[config.mk]
export PLATFORM = asap7
export DESIGN_NAME = imem_stream_loader
export DESIGN_NICKNAME = d
export VERILOG_FILES = /design/src/rtl/imem_stream_loader.sv
export SDC_FILE = /design/constraint.sdc
export NUM_CORES = 1
export LEC_CHECK = 0
export ABC_AREA = 1
export BUFFER_PORTS_ARGS = -buffer_cell BUFx4_ASAP7_75t_R
export CAP_MARGIN = 25
export CORE_MARGIN = 1
export CORE_UTILIZATION = 55
export CORNER = TC
export CTS_CLUSTER_DIAMETER = 25
export DETAILED_ROUTE_END_ITERATION = 12
export GPL_ROUTABILITY_DRIVEN = 0
export GPL_TIMING_DRIVEN = 1
export PLACE_DENSITY = 0.9
export SLEW_MARGIN = 20
export SYNTH_ARGS = -nofsm -noshare
export SYNTH_HDL_FRONTEND = slang
export SYNTH_SLANG_ARGS = --single-unit
export TNS_END_PERCENT = 100
[constraint.sdc]
# times in ps, capacitances in fF
create_clock -name clk -period 420 [get_ports clk]
set_input_delay 42 -clock clk [delete_from_list [all_inputs] [get_ports clk]]
set_output_delay 42 -clock clk [all_outputs]
set_load 0.5 [all_outputs]
[src/rtl/imem_stream_loader.sv]
// imem_stream_loader
//   Turns a little-endian byte stream into 32-bit IMEM word writes and holds
//   the core in reset until the image is fully loaded.
//   Stream: CNT_LO, CNT_HI (word count N), then N words of 4 bytes, LSB first.
//
// Ports
//   clk, rst          clock, synchronous active-high reset
//   load_start        single-cycle pulse starting a load session
//   in_valid/in_data  byte source; transfer when in_valid && in_ready
//   in_ready          loader can take a byte this cycle
//   imem_we           one-cycle write strobe per assembled word
//   imem_addr/wdata   word-aligned byte address and word; hold between writes
//   core_rst          datapath reset, low only once loading is DONE
//   done / err        load complete / word count exceeded DEPTH
//   words_loaded      words written in the current session
module imem_stream_loader #(
    parameter int                ADDR_W    = 64,
    parameter logic [ADDR_W-1:0] BASE_ADDR = '0,
    parameter int                DEPTH     = 256
) (
    input  logic              clk,
    input  logic              rst,
    input  logic              load_start,
    input  logic              in_valid,
    input  logic [7:0]        in_data,
    output logic              in_ready,
    output logic              imem_we,
    output logic [ADDR_W-1:0] imem_addr,
    output logic [31:0]       imem_wdata,
    output logic              core_rst,
    output logic              done,
    output logic              err,
    output logic [15:0]       words_loaded
);

    typedef enum logic [2:0] {
        S_IDLE, S_LEN0, S_LEN1, S_CHECK, S_DATA, S_WRITE, S_DONE, S_ERROR
    } state_e;

    // 17 bits so a 16-bit count can be compared against DEPTH without truncation
    localparam logic [16:0] DEPTH_W = 17'(DEPTH);

    state_e            state_q, state_d;
    logic [15:0]       cnt_q, cnt_d;
    logic [15:0]       word_idx_q, word_idx_d;
    logic [1:0]        byte_idx_q, byte_idx_d;
    logic [31:0]       asm_q, asm_d;
    logic [ADDR_W-1:0] addr_q, addr_d;
    logic [31:0]       wdata_q, wdata_d;
    logic [15:0]       words_q, words_d;

    always_comb begin
        state_d    = state_q;
        cnt_d      = cnt_q;
        word_idx_d = word_idx_q;
        byte_idx_d = byte_idx_q;
        asm_d      = asm_q;
        addr_d     = addr_q;
        wdata_d    = wdata_q;
        words_d    = words_q;
        in_ready   = 1'b0;
        imem_we    = 1'b0;

        case (state_q)
            S_IDLE, S_DONE, S_ERROR: begin
                if (load_start) begin
                    state_d = S_LEN0;
                    words_d = '0;
                end
            end
            S_LEN0: begin
                in_ready = 1'b1;
                if (in_valid) begin
                    cnt_d[7:0] = in_data;
                    state_d    = S_LEN1;
                end
            end
            S_LEN1: begin
                in_ready = 1'b1;
                if (in_valid) begin
                    cnt_d[15:8] = in_data;
                    state_d     = S_CHECK;
                end
            end
            S_CHECK: begin
                if (cnt_q == '0) begin
                    state_d = S_DONE;
                end else if ({1'b0, cnt_q} > DEPTH_W) begin
                    state_d = S_ERROR;
                end else begin
                    state_d    = S_DATA;
                    byte_idx_d = '0;
                    word_idx_d = '0;
                end
            end
            S_DATA: begin
                in_ready = 1'b1;
                if (in_valid) begin
                    asm_d[{byte_idx_q, 3'b000} +: 8] = in_data;
                    byte_idx_d = byte_idx_q + 2'd1;
                    // Last byte: latch the output registers now so the write
                    // is presented in the very next cycle.
                    if (byte_idx_q == 2'd3) begin
                        state_d = S_WRITE;
                        addr_d  = BASE_ADDR + (ADDR_W'(word_idx_q) << 2);
                        wdata_d = {in_data, asm_q[23:0]};
                    end
                end
            end
            S_WRITE: begin
                imem_we = 1'b1;
                words_d = words_q + 16'd1;
                if (word_idx_q == cnt_q - 16'd1) begin
                    state_d = S_DONE;
                end else begin
                    state_d    = S_DATA;
                    word_idx_d = word_idx_q + 16'd1;
                end
            end
            default: state_d = S_IDLE;
        endcase
    end

    always_ff @(posedge clk) begin
        if (rst) begin
            state_q    <= S_IDLE;
            cnt_q      <= '0;
            word_idx_q <= '0;
            byte_idx_q <= '0;
            asm_q      <= '0;
            addr_q     <= '0;
            wdata_q    <= '0;
            words_q    <= '0;
        end else begin
            state_q    <= state_d;
            cnt_q      <= cnt_d;
            word_idx_q <= word_idx_d;
            byte_idx_q <= byte_idx_d;
            asm_q      <= asm_d;
            addr_q     <= addr_d;
            wdata_q    <= wdata_d;
            words_q    <= words_d;
        end
    end

    assign core_rst     = (state_q != S_DONE);
    assign done         = (state_q == S_DONE);
    assign err          = (state_q == S_ERROR);
    assign imem_addr    = addr_q;
    assign imem_wdata   = wdata_q;
    assign words_loaded = words_q;

endmodule
==> qor.txt, run 1 <==
status - completed
Fill cells - 944
Yosys Warn Count - 1
Worst-Margin Slew - 145 ps
Placed Cells - 1093
simple-gate portion of the synthesized area - 29.2%
final worst path period need - 407 ps
Pre-Repair DR Iteration Count - 4
largest net degree at the start of global routing - 74
final hold vios - 0
flops & latches, synth - 125
Rows - 52
Via density - 6.79
max_cap viols - 0
post-layout util - 63.4%
# IOs - 129
Slew HR - 54.7%
Die H - 16.3 um
CP required - 494 ps
main combinational cell family by area after synthesis - simple AND/OR/NAND/NOR gates
CTS Buf Count - 17
share of post-route cells with drive strength above 1 - 28.7%
Final #Nets - 1033
Final Cycle Share - 96.8%
Synth Cell Area - 112 sq um
GRT Total Usage - 9.72%
leakage - 0.123 uW
Cell variety after synth - 35
R2R cell count - 11
1st-iter DRT viols - 188
Ant. Diodes - 0
DIE AREA - 265 sq um
Clock Sinks - 125
Max Slew Vio Count - 0
Hold Path Depth - 3
adder-cell share of the synthesized area - 0%
Port Buf Inserts - 80
PD cells - 10900 mW/mm^2
grt ovf - 0
startpoint types - flip-flop
Antenna Nets Post-Route - 0
area added between synthesis and finish - 13.1%
Post-Synthesis Cells - 942
Hold Crit Class - in -> reg
CP Class - reg -> reg
Routed WL - 2130 um
area of placed instances - 119 sq um
data arrival time of the worst path - 481 ps
commonest non-fill, non-tap cell in the layout - NAND2x1
sequential share of the synthesized area - 32.5%
CTS tree - built
Non-Filler Instances - 1138
wire per inst - 1.87 um
xor and xnor fraction of the mapped netlist area - 3.16%
Critical Path End Type - flip-flop
Multi-input gate area - 61.3 sq um
commonest cells after routing, fill and taps aside - 155 x NAND2x1, 149 x INVx1, 125 x DFFHQNx1, 89 x OA211x2, 81 x BUFx4
H-tree depth - 4
Seq. cell area - 36.5 sq um
vias in the first global route - 7136
FMAX - 2460 MHz
root buffer cell - BUFx4
Layout Skew - 6.37 ps
Via Count - 7722
endpoints failing setup - 0
Initial Util - 56.1%
post-synthesis compound-gate area fraction - 22.2%
Clock Pin Slew Worst Setup and Hold Paths - 16 ps
clock latency at the later pin of the worst-skew pair - 85 ps
worst-path maximum fanout - 16
area of the core - 200 sq um
design area - 127 sq um
Max rail drop VDD - 3.94 mV
Bufs on Longest Clock Path - 2
first-pass GRT wire length - 3390 um
Die X - 16.3 um
final routed DRC violation total - 0
hpwl dp - 1500 um
Syn Area/Cell - 0.119 sq um
==> repair_timing <==
item / 4_1_cts / 5_1_grt
setup buffers: 0 / 3
hold endpoints to repair: 15 / 22
endpoints found under the setup margin: 0 / 9
gates resized for setup: 0 / 1
hold buffers: 1 / 9
==> state kept, by name (all words and copies together), names as in the netlist <==
register	flops
imem_addr	16
asm_q	24
word_idx_q	16
words_loaded	16
state_q	3
byte_idx_q	2
cnt_q	16
imem_wdata	32
==> worst paths after layout <==
path / startpoint / end / slack, ps
setup reg to reg: cnt_q[6]$_SDFFE_PP0P_ / word_idx_q[7]$_SDFFE_PP0P_ / 13
hold / removal: in_valid / byte_idx_q[0]$_SDFFE_PP0P_ / 9
hold reg to reg: words_loaded[5]$_SDFFE_PP0P_ / words_loaded[5]$_SDFFE_PP0P_ / 67
setup / recovery: cnt_q[6]$_SDFFE_PP0P_ / word_idx_q[7]$_SDFFE_PP0P_ / 13
==> layout make-up <==
type / count / share of cell area (%)
inverter: 151 / 5.23
sequential: 125 / 28.7
tap: 104 / 2.39
clock inverter: 13 / 2.09
tie: 48 / 1.65
multi-input combinational: 569 / 48.3
timing repair buffer: 109 / 8.50
clock buffer: 19 / 3.16
==> per-layer routing <==
metal	global-route usage (%)	vias to the layer above	wire length (um)	part of all wire [%]
M7	0	-	0	0
M6	0	0	0	0
M5	3.18	0	90	4.2
M4	2.65	111	176	8.3
M3	20.5	431	1110	52
M2	20.7	4095	754	35
M1	-	3085	-	-
==> synthesized netlist by cell type (all sizes together) <==
| cell | instances | area (sq um) |
|---|---|---|
| NOR2 | 77 | 6.97 |
| AO21 | 24 | 2.10 |
| OA21 | 11 | 1.12 |
| TIELO | 1 | 0.0437 |
| NAND3 | 30 | 5.07 |
| AND2 | 19 | 1.66 |
| AND3 | 19 | 1.66 |
| AOI211 | 1 | 0.175 |
| INV | 151 | 6.62 |
| OAI21 | 40 | 4.67 |
| AOI21 | 49 | 5.72 |
| AND4 | 1 | 0.102 |
| OA22 | 1 | 0.146 |
| NOR3 | 13 | 2.22 |
| BUF | 96 | 7.89 |
| XNOR2 | 5 | 0.816 |
| OR3 | 4 | 0.350 |
| OA211 | 89 | 10.4 |
| OR4 | 4 | 0.408 |
| XOR2 | 17 | 2.73 |
| DFFHQN | 125 | 36.5 |
| OAI22 | 2 | 0.292 |
| AO22 | 2 | 0.262 |
| NAND2 | 161 | 14.4 |
==> power by group <==
part | switching (uW) | internal, uW
Clock | 175 | 220
Combinational | 361 | 224
Sequential | 21.5 | 380
Total | 557 | 824
==> through the flow <==
step                worst slack (ps)  power [uW]  TNS (ps)  hold WS (ps)
floorplan                       38.1         937         0          53.8
global placement                31.2         973         0          64.6
detailed placement              25.2         979         0          66.1
CTS                             14.3        1370         0         0.458
global route                  -0.282        1420    -0.282          6.02
finish                          13.4        1380         0          9.36
==> worst max-delay path, cell delays in order, from the launching register on <==
cell	delay, ps
DFFHQNx1	73
NAND2x1	31
NOR2x1	39
NAND3x2	53
NAND2x1	23
AOI21x1	25
NOR2x1	22
NAND3x1	20
OAI21x1	11
BUFx3	46
NAND3x1	30
AOI21x1	15
==> logic make-up (layout without fill, tap and decap cells) <==
logic type,after synthesis,after routing
DFF,125,125
xor gates and xnor gates,22,22
buffers and inverters,247,292
other,1,48
and+or+nand+nor,328,328
AOI/OAI and AO/OA,219,219
Note: power is estimated with default switching activity, not from simulation.
==> inputs of run 2 (changes only) <==
==> constraint.sdc (replaced) <==
# times in ps, capacitances in fF
create_clock -name clk -period 530 [get_ports clk]
set_input_delay 53 -clock clk [delete_from_list [all_inputs] [get_ports clk]]
set_output_delay 53 -clock clk [all_outputs]
set_load 0.5 [all_outputs]
==> run 2 against run 1 <==
  * Sequential power shrank 19%
  * First-iteration DRC count shrank 2.1%
  * Clock skew shrank 1.0 ps
  * Design area shrank 0.94%
  * Highest routed layer unchanged
==> qor.txt, run 2 (synthesis results as in run 1) <==
Via density - 6.91
max FFs per register - 32
max_cap viols - 0
Slew HR - 41.7%
final routed DRC violation total - 0
Die X - 16.3 um
largest net degree at the start of global routing - 75
CTS tree - built
final worst path period need - 457 ps
CTS Buf Count - 17
first-pass GRT wire length - 3370 um
worst-path maximum fanout - 8
Antenna Nets Post-Route - 0
Port Buf Inserts - 80
Clock Pin Slew Worst Setup and Hold Paths - 17 ps
number of hold buffers added after CTS - 0
Max Slew Vio Count - 0
area of placed instances - 119 sq um
area of the core - 200 sq um
postcts setup bufs - 0
# IOs - 129
PD cells - 9080 mW/mm^2
H-tree depth - 4
WL M3 - 1070 um
Hold Crit Class - in -> reg
Clock Sinks - 125
CP required - 598 ps
commonest non-fill, non-tap cell in the layout - NAND2x1
Rows - 52
commonest cells after routing, fill and taps aside - 156 x NAND2x1, 149 x INVx1, 125 x DFFHQNx1, 89 x OA211x2, 81 x BUFx4
M4 WL post-DR - 205 um
design area - 126 sq um
RSZ-0062 raised after global routing - no
Layout Skew - 5.32 ps
Routed WL - 2100 um
1st-iter DRT viols - 184
leakage - 0.123 uW
final hold vios - 0
Die H - 16.3 um
startpoint types - flip-flop
Bufs on Longest Clock Path - 2
area added between synthesis and finish - 12.1%
CP Class - reg -> reg
Fill cells - 940
Final #Nets - 1012
endpoints failing setup - 0
clock latency at the later pin of the worst-skew pair - 85 ps
post-cts resize count - 0
FMAX - 2190 MHz
wire per inst - 1.88 um
Final Cycle Share - 86.3%
hpwl dp - 1530 um
Seq. cell area - 36.5 sq um
Max rail drop VDD - 3.44 mV
share of post-route cells with drive strength above 1 - 27.1%
Critical Path End Type - flip-flop
vias in the first global route - 7294
GRT Total Usage - 9.76%
Hold Path Depth - 2
Via Count - 7713
root buffer cell - BUFx4
Multi-input gate area - 61.2 sq um
Ant. Diodes - 0
Initial Util - 56.1%
setup TNS - 0 ps
grt ovf - 0
wire length on M2 - 723 um
status - completed
Worst-Margin Slew - 187 ps
data arrival time of the worst path - 525 ps
R2R cell count - 12
DIE AREA - 265 sq um
Pre-Repair DR Iteration Count - 3
[run 2: changes by cell type in the layout (fill, tap and decap cells not counted), moves of 2 or more]
cell          change
BUFx6f            +2
CKINVDCx5p33      -3
BUFx2            -10
BUFx3            -12
BUFx24            +3
[run 2: final timing paths]
path,to,from,slack (ps)
max,word_idx_q[10]$_SDFFE_PP0P_,cnt_q[0]$_SDFFE_PP0P_,73
min,word_idx_q[8]$_SDFFE_PP0P_,rst,10
max reg2reg,word_idx_q[10]$_SDFFE_PP0P_,cnt_q[0]$_SDFFE_PP0P_,73
min reg2reg,words_loaded[5]$_SDFFE_PP0P_,words_loaded[5]$_SDFFE_PP0P_,66
[run 2: worst max-delay path, stage by stage (launching register included)]
cell	delay, ps
DFFHQNx1	89
NAND2x2	47
NOR2x2	43
NAND2x2	40
NOR2x1	22
NAND2x1	16
AOI21x1	22
NOR3x1	21
NAND2x1	13
OAI21x1	53
BUFx6f	40
NAND3x1	13
AOI21x1	15
[run 2: layout make-up]
class,count,area share (%)
well taps,104,2.41
inverters,151,5.28
tie cells,48,1.67
multi-input cells,569,48.7
clock inverters,8,1.18
repair buffers,88,7.23
clock buffers,24,4.56
flip-flops and latches,125,29.0
[run 2: stage by stage]
stage	instances	setup slack, ps	hold WS [ps]	utilization [%]	power, uW
floorplan	989	148	63.2	-	742
global placement	1084	84.8	64.7	59.1	765
detailed placement	1085	79.8	65.6	59.2	772
CTS	1117	76.2	8.27	62.8	1140
global route	1117	54.7	4.50	62.8	1170
finish	1117	72.8	10.3	62.8	1140
[run 2: routing by layer]
layer	GRT usage (%)	part of all wire [%]	vias up
M1	-	-	3043
M2	20.3	34	4126
M3	20.5	51	439
M4	2.84	9.8	105
M5	3.72	4.5	0
M6	0	0	0
M7	0	0	-
[run 2: report_power, final]
part	leakage [uW]	internal, uW	switching, uW
sequential	0.0274	302	22.2
combinational	0.0856	167	278
clock	0.00989	240	133
==> inputs of run 3 (changes only) <==
--- a/config.mk
+++ b/config.mk
@@ -8,6 +8,7 @@
 export ABC_AREA = 1
 export BUFFER_PORTS_ARGS = -buffer_cell BUFx4_ASAP7_75t_R
 export CAP_MARGIN = 25
+export CORE_ASPECT_RATIO = 2
 export CORE_MARGIN = 1
 export CORE_UTILIZATION = 55
 export CORNER = TC
==> run 3 against run 2 <==
  * Flip-flop and latch count did not move
  * Total power fell by 3.9%
  * Hold slack improved by 0.42 ps
  * Worst setup slack improved by 11 ps
  * Clock power fell by 13%
  * Global-route usage rose by 0.12 points
  * Wire length rose by 1.7%
  * Clock-buffer cell count fell by 5
  * Critical endpoint is now word_idx_q[1]$_SDFFE_PP0P_
  * Largest cell class unchanged
  * Largest power group unchanged
  * Highest routed layer is now M6
==> qor.txt, run 3 (synthesis results as in run 1) <==
Final Cycle Share - 84.2%
largest net degree at the start of global routing - 54
DIE AREA - 269 sq um
Pint - 654 uW
data arrival time of the worst path - 521 ps
setup TNS - 0 ps
max_cap viols - 0
Bufs on Longest Clock Path - 2
Die H - 22.2 um
root buffer cell - BUFx4
grt ovf - 0
commonest non-fill, non-tap cell in the layout - NAND2x1
Hold Crit Class - in -> reg
Layout Skew - 7.17 ps
GRT Total Usage - 9.88%
number of hold buffers added after CTS - 0
worst hold margin - 10.7 ps
Via density - 6.45
# IOs - 129
status - completed
share of post-route cells with drive strength above 1 - 27.4%
Max rail drop VDD - 4.56 mV
endpoints failing setup - 0
Critical Path End Type - flip-flop
clock share of power - 29.7%
Ant. Diodes - 0
leakage - 0.121 uW
post-cts resize count - 0
H-tree depth - 4
Pre-Repair DR Iteration Count - 4
RSZ-0062 raised after global routing - no
sw power - 444 uW
Max Slew Vio Count - 0
Combinational Power Share - 40.8%
area of the core - 201 sq um
Clock Sinks - 125
Clock Pin Slew Worst Setup and Hold Paths - 16 ps
switching share of total power - 40.4%
clock latency at the later pin of the worst-skew pair - 87 ps
Flop pwr share - 29.5%
area added between synthesis and finish - 12.9%
Worst-Margin Slew - 178 ps
FMAX - 2240 MHz
Fill cells - 1028
Port Buf Inserts - 80
Antenna Nets Post-Route - 0
Routed WL - 2140 um
design area - 127 sq um
Slew HR - 44.5%
Rows - 74
CP Class - reg -> reg
Final #Nets - 1016
final routed DRC violation total - 0
vias in the first global route - 7337
worst-path maximum fanout - 16
PD cells - 8660 mW/mm^2
Initial Util - 55.9%
wire per inst - 1.83 um
CTS Buf Count - 17
final hold vios - 0
max FFs per register - 32
Placed Cells - 1133
postcts setup bufs - 0
area of placed instances - 120 sq um
first-pass GRT wire length - 3430 um
startpoint types - flip-flop
commonest cells after routing, fill and taps aside - 156 x NAND2x1, 149 x INVx1, 125 x DFFHQNx1, 89 x OA211x2, 81 x BUFx4
CTS tree - built
final worst path period need - 446 ps
CP required - 604 ps
Die X - 12.1 um
1st-iter DRT viols - 206
Non-Filler Instances - 1165
Via Count - 7513
hpwl dp - 1630 um
## run 3: path summary, 6_finish.rpt
kind | slack, ps | start | end | cells past startpoint
worst min register to register | 67 | words_loaded[5]$_SDFFE_PP0P_ | words_loaded[5]$_SDFFE_PP0P_ | 2
worst max-delay path | 84 | cnt_q[0]$_SDFFE_PP0P_ | word_idx_q[1]$_SDFFE_PP0P_ | 13
worst max register to register | 84 | cnt_q[0]$_SDFFE_PP0P_ | word_idx_q[1]$_SDFFE_PP0P_ | 13
worst min-delay path | 11 | rst | words_loaded[13]$_SDFFE_PP0P_ | 2
## run 3: cell type report
type	count	area, sq um	share of cell area (%)
multi-input combinational	569	61.2	48.3
sequential	125	36.5	28.8
timing repair buffer	92	9.27	7.32
inverter	151	6.63	5.24
tap	148	4.32	3.41
clock buffer	19	4.24	3.35
clock inverter	13	2.45	1.93
tie	48	2.10	1.66
## run 3: stage by stage
stage,worst slack (ps),power (uW),utilization [%]
after floorplan,148,742,-
after global placement,106,772,59.8
after detailed placement,97.5,776,59.8
after CTS,88.2,1100,63.1
after global routing,70.7,1130,63.1
final,83.6,1100,63.1
## run 3: critical path, cell delays in order (launching register included)
cell and delay [ps]:
DFFHQNx1 90, NAND2x2 48, NOR2x2 43, NAND2x2 42, AOI21x1 24, INVx1 18, OAI21x1 15, NAND2x1 18
NOR2x1 14, NAND2x1 16, OAI21x1 10, BUFx3 45, NAND3x1 28, AOI21x1 14
## run 3: power groups by stage
stage | Clock [uW] | Combinational, uW | Sequential [uW]
after floorplan | 0 | 420 | 322
after global placement | 0 | 439 | 332
after detailed placement | 0 | 443 | 332
after CTS | 328 | 445 | 323
after global routing | 337 | 466 | 324
final | 326 | 448 | 324
## run 3: per-layer routing
layer  vias up  track usage (%)  wire, um
M4          85             3.06       146
M7           -                0         0
M3         323             23.5      1210
M5           2             3.83        93
M1        3051                -         -
M2        4052             17.1       682
M6           0                0         1
